$ cat src/rtl/imem_loader_pkg.sv
`default_nettype none
// +------------------------------------------------------------------+
// | imem_loader_pkg: mode encoding and fill default for imem_loader   |
// | Rev 1.0                                                           |
// +------------------------------------------------------------------+
package imem_loader_pkg;

  typedef enum logic {
    MODE_LOAD = 1'b0,
    MODE_RUN  = 1'b1
  } mode_e;

  localparam logic [7:0] FILL_INSTR_DEFAULT = 8'h00;

endpackage
`default_nettype wire

$ cat src/rtl/imem_loader_btn_debounce.sv
`default_nettype none
// +------------------------------------------------------------------+
// | btn_debounce: 2-flop sync, stability counter, registered press    |
// | Rev 1.0                                                           |
// +------------------------------------------------------------------+
module btn_debounce
  import imem_loader_pkg::*;
#(
  parameter int DEBOUNCE_CYCLES = 500000
) (
  input  logic clk_i,
  input  logic rst_i,
  input  logic btn_i,
  output logic press_o
);

  localparam int CNT_W = (DEBOUNCE_CYCLES > 1) ? $clog2(DEBOUNCE_CYCLES) : 1;
  localparam logic [CNT_W-1:0] CNT_MAX = CNT_W'(DEBOUNCE_CYCLES - 1);

  logic [1:0]       sync_q;
  logic             level_q, level_d;
  logic [CNT_W-1:0] cnt_q, cnt_d;
  logic             press_q, press_d;

  // Counter only runs while the synced level disagrees with the accepted one.
  always_comb begin
    level_d = level_q;
    cnt_d   = '0;
    press_d = 1'b0;
    if (sync_q[1] != level_q) begin
      if (cnt_q == CNT_MAX) begin
        level_d = sync_q[1];
        press_d = sync_q[1];
      end else begin
        cnt_d = cnt_q + 1'b1;
      end
    end
  end

  always_ff @(posedge clk_i or posedge rst_i) begin
    if (rst_i) begin
      sync_q  <= 2'b00;
      level_q <= 1'b0;
      cnt_q   <= '0;
      press_q <= 1'b0;
    end else begin
      sync_q  <= {sync_q[0], btn_i};
      level_q <= level_d;
      cnt_q   <= cnt_d;
      press_q <= press_d;
    end
  end

  assign press_o = press_q;

endmodule
`default_nettype wire

$ cat src/rtl/imem_loader.sv
`default_nettype none
// +------------------------------------------------------------------+
// | imem_loader: switch/button program loader and instruction server  |
// | Rev 1.0                                                           |
// +------------------------------------------------------------------+
module imem_loader
  import imem_loader_pkg::*;
#(
  parameter int         ADDR_W          = 4,
  parameter int         DEBOUNCE_CYCLES = 500000,
  parameter logic [7:0] FILL_INSTR      = FILL_INSTR_DEFAULT
) (
  input  logic            Clk_O,
  input  logic            Reset,
  input  logic [7:0]      Switch,
  input  logic            Load_Btn,
  input  logic            Run_Btn,
  input  logic [7:0]      PC,
  output logic [7:0]      Instruction,
  output logic            Cpu_Reset,
  output logic            Mode,
  output logic [ADDR_W:0] Load_Count,
  output logic            Full
);

  localparam int DEPTH = 1 << ADDR_W;
  localparam int CMP_W = (ADDR_W + 1 > 8) ? ADDR_W + 1 : 8;
  localparam logic [ADDR_W:0] COUNT_FULL = {1'b1, {ADDR_W{1'b0}}};

  mode_e            mode_q, mode_d;
  logic [ADDR_W:0]  count_q, count_d;
  logic [7:0]       instr_q, instr_d;
  logic [7:0]       mem_q [DEPTH];
  logic             load_press, run_press, wr_en, full;

  btn_debounce #(.DEBOUNCE_CYCLES(DEBOUNCE_CYCLES)) u_load_db (
    .clk_i  (Clk_O),
    .rst_i  (Reset),
    .btn_i  (Load_Btn),
    .press_o(load_press)
  );

  btn_debounce #(.DEBOUNCE_CYCLES(DEBOUNCE_CYCLES)) u_run_db (
    .clk_i  (Clk_O),
    .rst_i  (Reset),
    .btn_i  (Run_Btn),
    .press_o(run_press)
  );

  assign full = (count_q == COUNT_FULL);

  // In LOAD the run decision sees the post-write count, so load+run from 0 enters RUN.
  always_comb begin
    mode_d  = mode_q;
    count_d = count_q;
    wr_en   = 1'b0;
    instr_d = 8'h00;
    if (mode_q == MODE_LOAD) begin
      wr_en   = load_press && !full;
      count_d = count_q + {{ADDR_W{1'b0}}, wr_en};
      if (run_press && (count_d != '0)) begin
        mode_d = MODE_RUN;
      end
    end else if (run_press) begin
      mode_d  = MODE_LOAD;
      count_d = '0;
    end
    if (mode_d == MODE_RUN) begin
      if (CMP_W'(PC) < CMP_W'(count_q)) begin
        instr_d = mem_q[PC[ADDR_W-1:0]];
      end else begin
        instr_d = FILL_INSTR;
      end
    end
  end

  always_ff @(posedge Clk_O or posedge Reset) begin
    if (Reset) begin
      mode_q  <= MODE_LOAD;
      count_q <= '0;
      instr_q <= 8'h00;
    end else begin
      mode_q  <= mode_d;
      count_q <= count_d;
      instr_q <= instr_d;
    end
  end

  // Program RAM is deliberately left uncleared by reset.
  always_ff @(posedge Clk_O) begin
    if (wr_en) begin
      mem_q[count_q[ADDR_W-1:0]] <= Switch;
    end
  end

  assign Instruction = instr_q;
  assign Mode        = mode_q;
  assign Cpu_Reset   = (mode_q == MODE_LOAD);
  assign Load_Count  = count_q;
  assign Full        = full;

endmodule
`default_nettype wire

$ cat config.mk
export PLATFORM = ihp-sg13g2
export DESIGN_NAME = imem_loader
export DESIGN_NICKNAME = d
export VERILOG_FILES = /design/src/rtl/imem_loader_pkg.sv /design/src/rtl/imem_loader_btn_debounce.sv /design/src/rtl/imem_loader.sv
export SDC_FILE = /design/constraint.sdc
export NUM_CORES = 1
export LEC_CHECK = 0
export BUFFER_PORTS_ARGS = -buffer_cell sg13g2_buf_2
export CORE_ASPECT_RATIO = 1.5
export CORE_UTILIZATION = 35
export DETAILED_ROUTE_END_ITERATION = 6
export PLACE_DENSITY = 0.59
export SLEW_MARGIN = 20
export SYNTH_ARGS = -nofsm -noshare
export SYNTH_HDL_FRONTEND = slang
export SYNTH_SLANG_ARGS = --single-unit
export TNS_END_PERCENT = 10
$ cat constraint.sdc
create_clock -name Clk_O -period 3.3 [get_ports Clk_O]
set_clock_uncertainty 0.2 [all_clocks]
set_input_delay 0.165 -clock Clk_O [delete_from_list [all_inputs] [get_ports Clk_O]]
set_output_delay 0.165 -clock Clk_O [all_outputs]
set_load 0.01 [all_outputs]
==> impl_metrics.prom, run 1 <==
# TYPE chip_impl_metric gauge
chip_impl_metric{name="routed_wl",unit="mm"} 26.66
chip_impl_metric{name="setup_slack",unit="ps"} 1104
chip_impl_metric{name="cts_htree_levels",unit=""} 5
chip_impl_info{name="commonest_cells_after_routing_fill_and_taps_aside",value="sg13g2_dfrbpq_1 (188), sg13g2_mux2_1 (129), sg13g2_tiehi (128)"} 1
chip_impl_metric{name="timing.reg2reg.worst_path_depth",unit=""} 8
chip_impl_metric{name="post_synth_instance_area",unit="mm²"} 0.01585
chip_impl_metric{name="cts_inserted_buffers",unit=""} 49
chip_impl_metric{name="num_io_pins",unit=""} 36
chip_impl_metric{name="total_drc_errors_in_the_routed_layout",unit=""} 0
chip_impl_metric{name="yosysWarnings",unit=""} 1
chip_impl_metric{name="worst_slew_pin_slew",unit="ps"} 755.8
chip_impl_metric{name="finish.net_count",unit=""} 884
chip_impl_metric{name="worst-r2r-setup-slack",unit="ps"} 1100
chip_impl_metric{name="place_ws",unit="ps"} 1406
chip_impl_metric{name="pwr_density_cell",unit="mW/mm²"} 289.0
chip_impl_metric{name="crit_path_max_incr_delay",unit="ps"} 490
chip_impl_metric{name="period_share",unit="%"} 66.55
chip_impl_info{name="most_common_library_cell_in_the_layout_ignoring_fill_and_taps",value="sg13g2_dfrbpq_1"} 1
chip_impl_metric{name="clock_transition_at_path_regs",unit="ps"} 30
chip_impl_metric{name="regArea",unit="mm²"} 0.009210
chip_impl_metric{name="ant_nets",unit=""} 0
chip_impl_metric{name="number_of_placement_rows",unit=""} 68
chip_impl_info{name="violations",value="max-fanout violations"} 1
chip_impl_info{name="crit_family",value="buffers and inverters"} 1
chip_impl_metric{name="insertedDiodeCount",unit=""} 0
chip_impl_metric{name="fin_tns_setup",unit="ps"} 0
chip_impl_metric{name="syn2layout_area_growth",unit="%"} 18.22
chip_impl_metric{name="timing.max_slew.rel_slack",unit="%"} 69.86
chip_impl_metric{name="port_buffers",unit=""} 35
chip_impl_metric{name="firstDrtPassIters",unit=""} 4
chip_impl_metric{name="syn_avg_cell_area",unit="µm²"} 24.57
chip_impl_metric{name="tritoncts_num_sinks",unit=""} 188
chip_impl_info{name="yosysTopAreaCell",value="sg13g2_dfrbpq_1"} 1
chip_impl_metric{name="max-vdd-ir-drop",unit="V"} 0.002943
chip_impl_info{name="rsz_0062_raised_after_global_routing",value="false"} 1
chip_impl_metric{name="fillCellCount",unit=""} 2580
chip_impl_metric{name="fanout_violations",unit=""} 1
chip_impl_metric{name="worst-path-buf-inv",unit=""} 3
chip_impl_info{name="crit_path_kind",value="register to register"} 1
chip_impl_metric{name="yosys_reg_bits",unit=""} 188
chip_impl_metric{name="synth.yosys.seq_area_share",unit="%"} 58.12
chip_impl_metric{name="dp.cells",unit=""} 797
chip_impl_metric{name="die_width",unit="µm"} 208.7
chip_impl_metric{name="route.detailed.wl_per_inst",unit="µm"} 30.79
chip_impl_metric{name="nWellTaps",unit=""} 0
chip_impl_metric{name="netlist_instances",unit=""} 645
chip_impl_info{name="min_to",value="u_run_db.sync_q[1]"} 1
chip_impl_metric{name="gpl_congestion",unit=""} 0.4493
chip_impl_metric{name="grt_usage",unit="%"} 5.861
chip_impl_metric{name="num_vias",unit=""} 5214
chip_impl_info{name="hold_path.startpoint",value="u_run_db.sync_q[0]"} 1
chip_impl_metric{name="holdPathStages",unit=""} 0
chip_impl_metric{name="placed_cell_area",unit="mm²"} 0.01695
chip_impl_metric{name="die_h",unit="µm"} 295.6
chip_impl_metric{name="detail_route.iter0.violations",unit=""} 160
chip_impl_info{name="crit_path_cell_trace",value="buf_1 > and3_1 > nand4_1 > a21oi_1 > nor4_2 > dlygate4sd3_1 > and3_1 > dlygate4sd3_1"} 1
chip_impl_info{name="regToRegStartpoint",value="Load_Count[1]"} 1
chip_impl_metric{name="cts.path.max_buffers",unit=""} 3
chip_impl_metric{name="floorplan.initialDensity",unit="%"} 35.58
chip_impl_metric{name="antenna_found_initial",unit=""} 0
chip_impl_info{name="status",value="finished, violations left"} 1
chip_impl_metric{name="slew_violations",unit=""} 0
chip_impl_metric{name="hold_viol_final",unit=""} 0
chip_impl_metric{name="final_area",unit="mm²"} 0.01873
chip_impl_metric{name="drv.max_cap_violation_count",unit=""} 0
chip_impl_metric{name="timing.final.setup_violations",unit=""} 0
chip_impl_metric{name="total_leakage_power",unit="nW"} 1729
chip_impl_metric{name="multi_input_area",unit="mm²"} 0.006073
chip_impl_metric{name="maximum_number_of_pins_on_one_net_before_global_route_repair",unit=""} 17
chip_impl_metric{name="core_region_area",unit="mm²"} 0.04454
chip_impl_info{name="worst_setup_path_start_kind",value="register"} 1
chip_impl_metric{name="crit_fanout",unit=""} 8
chip_impl_info{name="cts_tree",value="done"} 1
chip_impl_info{name="cell_with_the_largest_stage_delay_on_the_worst_path",value="sg13g2_dlygate4sd3_1"} 1
chip_impl_metric{name="period_needed",unit="ps"} 2196
chip_impl_info{name="min-delay-path-class",value="register to register"} 1
chip_impl_metric{name="clk_latency",unit="ps"} 370
chip_impl_metric{name="post_synth_num_cell_types",unit=""} 33
chip_impl_metric{name="detailed_place_hpwl",unit="mm"} 19.07
chip_impl_info{name="setup.worst_path.start",value="Load_Count[1]"} 1
chip_impl_metric{name="overall_overflow_remaining_after_global_route",unit=""} 0
chip_impl_info{name="timing.critical_path.to_type",value="register"} 1
chip_impl_metric{name="grt_pass1_vias",unit=""} 5782
chip_impl_metric{name="final_layout_size_suffix_gt1_share",unit="%"} 10.62
chip_impl_metric{name="cts_repair_resize_count",unit=""} 0
chip_impl_metric{name="overall_die_area",unit="mm²"} 0.06170
chip_impl_metric{name="route.detailed.vias_per_inst",unit=""} 6.021
chip_impl_metric{name="post-cts-setup-buffers",unit=""} 0
chip_impl_metric{name="first_pass_grt_wire_length",unit="mm"} 41.05
chip_impl_metric{name="finalCoreUtilization",unit="%"} 42.06
chip_impl_metric{name="clock.fmax",unit="MHz"} 455.4
chip_impl_info{name="rr_endpoint",value="Instruction[5]"} 1
chip_impl_metric{name="timing.critical_path.required",unit="ps"} 3350
chip_impl_metric{name="worst-endpoint-arrival",unit="ps"} 2250
chip_impl_metric{name="synth_largest_type_area_fraction",unit="%"} 58.12
chip_impl_info{name="cts.root.buffer_cell",value="sg13g2_buf_8"} 1
chip_impl_info{name="synth_top_cells_by_area",value="sg13g2_dfrbpq_1 (58%), sg13g2_mux2_1 (15%), sg13g2_mux4_1 (9.6%), sg13g2_nor2_1 (2.6%), sg13g2_xor2_1 (2.1%)"} 1
chip_impl_metric{name="layout.cells.non_filler",unit=""} 866
registers in the layout, summed over array words and instances (netlist names):
register / flops
mem_q: 128
u_load_db.cnt_q: 19
u_run_db.cnt_q: 19
Instruction: 8
Load_Count: 5
u_load_db.sync_q: 2
u_run_db.sync_q: 2
Mode: 1
u_load_db.level_q: 1
u_load_db.press_o: 1
u_run_db.level_q: 1
u_run_db.press_o: 1
synth_stat cells:
| cell type | number |
|---|---|
| sg13g2_and4_1 | 5 |
| sg13g2_buf_1 | 29 |
| sg13g2_xor2_1 | 23 |
| sg13g2_nor2_2 | 2 |
| sg13g2_nor2b_1 | 4 |
| sg13g2_dfrbpq_1 | 188 |
| sg13g2_mux4_1 | 40 |
| sg13g2_mux2_1 | 129 |
| sg13g2_nor3_1 | 4 |
| sg13g2_a21oi_1 | 3 |
| sg13g2_or4_1 | 2 |
| sg13g2_nand2_1 | 17 |
| sg13g2_a22oi_1 | 1 |
| sg13g2_buf_8 | 1 |
| sg13g2_nor2b_2 | 1 |
| sg13g2_tiehi | 1 |
| sg13g2_nor4_2 | 2 |
| sg13g2_o21ai_1 | 8 |
| sg13g2_nor3_2 | 1 |
| sg13g2_nand3_1 | 20 |
| sg13g2_or2_1 | 5 |
| sg13g2_or3_2 | 1 |
| sg13g2_nand3b_1 | 1 |
| sg13g2_inv_1 | 11 |
| sg13g2_xnor2_1 | 15 |
| sg13g2_nand2b_1 | 11 |
| sg13g2_nor4_1 | 7 |
| sg13g2_and2_1 | 6 |
| sg13g2_and3_1 | 11 |
| sg13g2_nor2_1 | 56 |
| sg13g2_or3_1 | 2 |
| sg13g2_buf_2 | 29 |
| sg13g2_nand4_1 | 9 |
layer usage:
layer   vias to the layer above  global-route usage [%]  wire length [µm]
Metal1                     2785                       -                 -
Metal3                       26                   9.014             11470
Metal5                        -                       0                 0
Metal4                        0                       0               107
Metal2                     2403                   14.89             15090
logic make-up (layout without fill, tap and decap cells):
kind of cell | after synthesis | in the layout | synth area share (%)
DFF | 188 | 188 | 58.12
muxes | 169 | 169 | 24.39
and+or+nand+nor | 167 | 167 | 9.755
buffers and inverters | 70 | 164 | 3.515
xor gates and xnor gates | 38 | 38 | 3.481
AOI/OAI and AO/OA | 12 | 12 | 0.6982
other | 1 | 128 | 0.04580
final cells by class:
| class | instances | area share, % |
|---|---|---|
| timing repair buffer | 100 | 4.998 |
| clock inverter | 4 | 0.1162 |
| tie | 128 | 4.959 |
| sequential | 188 | 49.16 |
| multi-input combinational | 386 | 32.42 |
| inverter | 11 | 0.3196 |
| clock buffer | 49 | 8.029 |
where the power goes:
| part | internal, W | switching [W] |
|---|---|---|
| Sequential | 0.00309 | 0.00000852 |
| Clock | 0.00144 | 0.000708 |
| Combinational | 0.0000816 | 0.0000787 |
| Total | 0.00462 | 0.000795 |
how the worst max path moves through the flow:
stage,to,slack (ps),depth (start not counted)
after floorplan,Instruction[0],1670,1
after global placement,Instruction[0],1430,6
after detailed placement,mem_q[7][3],1410,4
after CTS,Instruction[5],1080,8
after global routing,Instruction[5],1010,8
final,Instruction[5],1100,8
through the flow:
step	total power, W	hold slack (ps)
final	0.005415	9.435
after global routing	0.005549	6.089
after CTS	0.005441	5.976
after detailed placement	0.003280	-7.648
after global placement	0.003280	-9.863
after floorplan	0.003246	-16.42
what timing repair did:
| action | in CTS | in global routing |
|---|---|---|
| hold endpoints to repair | 88 | 0 |
| endpoints found under the setup margin | 0 | 0 |
| hold buffers | 16 | 0 |
(Power assumes the default switching activity.)
==> run 2, diff against run 1 <==
--- a/config.mk
+++ b/config.mk
@@ -9,7 +9,7 @@
 export CORE_ASPECT_RATIO = 1.5
 export CORE_UTILIZATION = 35
 export DETAILED_ROUTE_END_ITERATION = 6
-export PLACE_DENSITY = 0.59
+export PLACE_DENSITY = 0.61
 export SLEW_MARGIN = 20
 export SYNTH_ARGS = -nofsm -noshare
 export SYNTH_HDL_FRONTEND = slang
==> constraint.sdc (replaced) <==
create_clock -name Clk_O -period 1.9 [get_ports Clk_O]
set_clock_uncertainty 0.2 [all_clocks]
set_input_delay 0.095 -clock Clk_O [delete_from_list [all_inputs] [get_ports Clk_O]]
set_output_delay 0.095 -clock Clk_O [all_outputs]
set_load 0.01 [all_outputs]
==> impl_metrics.prom, run 2 (same netlist as run 1, synthesis figures left out) <==
# TYPE chip_impl_metric gauge
chip_impl_metric{name="detailed_place_hpwl",unit="mm"} 19.18
chip_impl_info{name="crit_top_cell",value="sg13g2_and3_1"} 1
chip_impl_metric{name="regArea",unit="mm²"} 0.009210
chip_impl_metric{name="total_drc_errors_in_the_routed_layout",unit=""} 0
chip_impl_info{name="status",value="finished, violations left"} 1
chip_impl_metric{name="worst_slew_pin_slew",unit="ps"} 344.8
chip_impl_info{name="most_common_library_cell_in_the_layout_ignoring_fill_and_taps",value="sg13g2_dfrbpq_1"} 1
chip_impl_metric{name="grt_usage",unit="%"} 5.692
chip_impl_info{name="rsz_0062_raised_after_global_routing",value="false"} 1
chip_impl_info{name="crit_path_kind",value="register to register"} 1
chip_impl_metric{name="clock.fmax",unit="MHz"} 563.6
chip_impl_metric{name="final_layout_size_suffix_gt1_share",unit="%"} 11.97
chip_impl_metric{name="worst-endpoint-arrival",unit="ps"} 1820
chip_impl_metric{name="drv.max_cap_violation_count",unit=""} 0
chip_impl_metric{name="num_vias",unit=""} 5292
chip_impl_metric{name="routed_wl",unit="mm"} 25.96
chip_impl_metric{name="grt_pass1_vias",unit=""} 5835
chip_impl_info{name="cts_tree",value="done"} 1
chip_impl_metric{name="ant_nets",unit=""} 0
chip_impl_metric{name="crit_path_max_incr_delay",unit="ps"} 360
chip_impl_metric{name="total_leakage_power",unit="nW"} 1715
chip_impl_metric{name="metal4RoutedLength",unit="µm"} 162
chip_impl_metric{name="detail_route.iter0.violations",unit=""} 146
chip_impl_metric{name="hold-worst-slack",unit="ps"} 3.264
chip_impl_metric{name="hold_viol_final",unit=""} 0
chip_impl_metric{name="fanout_violations",unit=""} 1
chip_impl_metric{name="floorplan.initialDensity",unit="%"} 35.58
chip_impl_metric{name="crit_fanout",unit=""} 7
chip_impl_metric{name="clk_latency",unit="ps"} 370
chip_impl_metric{name="timing.final.setup_violations",unit=""} 0
chip_impl_info{name="crit_path_cell_trace",value="buf_1 > and3_1 > nand4_1 > a21oi_1 > nor4_2 > buf_2 > and3_1 > dlygate4sd3_1"} 1
chip_impl_metric{name="tritoncts_num_sinks",unit=""} 188
chip_impl_metric{name="metal3RoutedLength",unit="mm"} 10.77
chip_impl_metric{name="multi_input_area",unit="mm²"} 0.006073
chip_impl_metric{name="overall_overflow_remaining_after_global_route",unit=""} 0
chip_impl_metric{name="largest_register_ff_count",unit=""} 128
chip_impl_metric{name="cts.path.max_buffers",unit=""} 3
chip_impl_metric{name="slew_violations",unit=""} 0
chip_impl_metric{name="route.detailed.wl_per_inst",unit="µm"} 29.04
chip_impl_metric{name="cts_inserted_buffers",unit=""} 49
chip_impl_metric{name="nWellTaps",unit=""} 0
chip_impl_info{name="timing.critical_path.to_type",value="register"} 1
chip_impl_metric{name="fillCellCount",unit=""} 2562
chip_impl_metric{name="first_pass_grt_wire_length",unit="mm"} 40.31
chip_impl_metric{name="pwr_density_cell",unit="mW/mm²"} 494.2
chip_impl_info{name="worst_setup_path_start_kind",value="register"} 1
chip_impl_metric{name="maximum_number_of_pins_on_one_net_before_global_route_repair",unit=""} 17
chip_impl_metric{name="overall_die_area",unit="mm²"} 0.06170
chip_impl_metric{name="fin_tns_setup",unit="ps"} 0
chip_impl_info{name="commonest_cells_after_routing_fill_and_taps_aside",value="sg13g2_dfrbpq_1 (188), sg13g2_mux2_1 (129), sg13g2_tiehi (128)"} 1
chip_impl_info{name="violations",value="max-fanout violations"} 1
chip_impl_metric{name="die_h",unit="µm"} 295.6
chip_impl_metric{name="route.detailed.vias_per_inst",unit=""} 5.919
chip_impl_metric{name="max-vdd-ir-drop",unit="V"} 0.007147
chip_impl_metric{name="wl_metal2",unit="mm"} 15.02
chip_impl_metric{name="insertedDiodeCount",unit=""} 0
chip_impl_metric{name="finalPower",unit="W"} 0.009414
chip_impl_info{name="cell_with_the_largest_stage_delay_on_the_worst_path",value="sg13g2_dlygate4sd3_1"} 1
chip_impl_metric{name="core_region_area",unit="mm²"} 0.04454
chip_impl_metric{name="gpl_congestion",unit=""} 0.4489
chip_impl_metric{name="antenna_found_initial",unit=""} 0
chip_impl_metric{name="timing.critical_path.required",unit="ps"} 1950
chip_impl_metric{name="die_width",unit="µm"} 208.7
chip_impl_info{name="cts.root.buffer_cell",value="sg13g2_buf_8"} 1
chip_impl_metric{name="number_of_placement_rows",unit=""} 68
chip_impl_metric{name="syn2layout_area_growth",unit="%"} 20.21
chip_impl_metric{name="cts_htree_levels",unit=""} 5
chip_impl_metric{name="finish.net_count",unit=""} 912
chip_impl_metric{name="clock_transition_at_path_regs",unit="ps"} 30
chip_impl_metric{name="timing.max_slew.rel_slack",unit="%"} 86.25
chip_impl_metric{name="port_buffers",unit=""} 35
chip_impl_metric{name="period_needed",unit="ps"} 1774
chip_impl_metric{name="firstDrtPassIters",unit=""} 4
chip_impl_info{name="min-delay-path-class",value="register to register"} 1
chip_impl_metric{name="period_share",unit="%"} 93.38
chip_impl_metric{name="num_io_pins",unit=""} 36
run 2: cell count changes in the layout (fill, tap and decap cells not counted), sizes merged:
cell	delta
buf	+24
dlygate4sd3	+4
run 2: critical path, delay by kind of cell, from the launching register on:
kind / cells / cell delay [ps]
DFF: 1 / 240
buffers and inverters: 3 / 640
and+or+nand+nor: 4 / 440
AOI/OAI and AO/OA: 1 / 140
run 2: where the power goes:
group	internal [W]	switching [W]
logic	0.000147	0.000136
clock network	0.00250	0.00124
registers	0.00538	0.0000141
total	0.00803	0.00139
run 2: area by class of cell:
type | instances | area share [%]
Sequential cell | 188 | 48.35
Inverter | 11 | 0.3143
Tie cell | 128 | 4.877
Multi-Input combinational cell | 386 | 31.88
Clock buffer | 49 | 7.896
Timing Repair Buffer | 128 | 6.572
Clock inverter | 4 | 0.1143
run 2: what timing repair did:
action / CTS / global route
hold buffers: 20 / 0
hold endpoints to repair: 106 / 0
endpoints found under the setup margin: 0 / 2
setup buffers: 0 / 5
gates resized for setup: 0 / 1
run 2: worst paths after layout:
| path | slack [ps] | endpoint | depth (start not counted) | startpoint |
|---|---|---|---|---|
| max in group asynchronous | 810 | u_run_db.cnt_q[0] | 5 | Reset |
| setup reg to reg | 130 | Instruction[0] | 8 | Load_Count[0] |
| hold reg to reg | 3 | u_run_db.sync_q[1] | 0 | u_run_db.sync_q[0] |
| setup / recovery | 130 | Instruction[0] | 8 | Load_Count[0] |
| hold / removal | 3 | u_run_db.sync_q[1] | 0 | u_run_db.sync_q[0] |
| min in group asynchronous | 150 | u_load_db.level_q | 3 | Reset |
run 2: layer usage:
layer	vias up	global-route usage [%]	share of wire (%)
Metal1	2842	-	-
Metal2	2411	14.65	58
Metal3	39	8.599	42
Metal4	0	0	0.62
Metal5	-	0	0
run 2: through the flow:
step | instances | worst slack [ps] | util [%] | area (µm²)
after global routing | 894 | 46.61 | 42.77 | 19050
after global placement | 816 | 302.8 | 38.48 | 17140
after CTS | 889 | 18.48 | 42.64 | 18990
after detailed placement | 816 | 270.2 | 38.48 | 17140
after floorplan | 772 | 344.5 | - | 16770
final | 894 | 125.8 | 42.77 | 19050
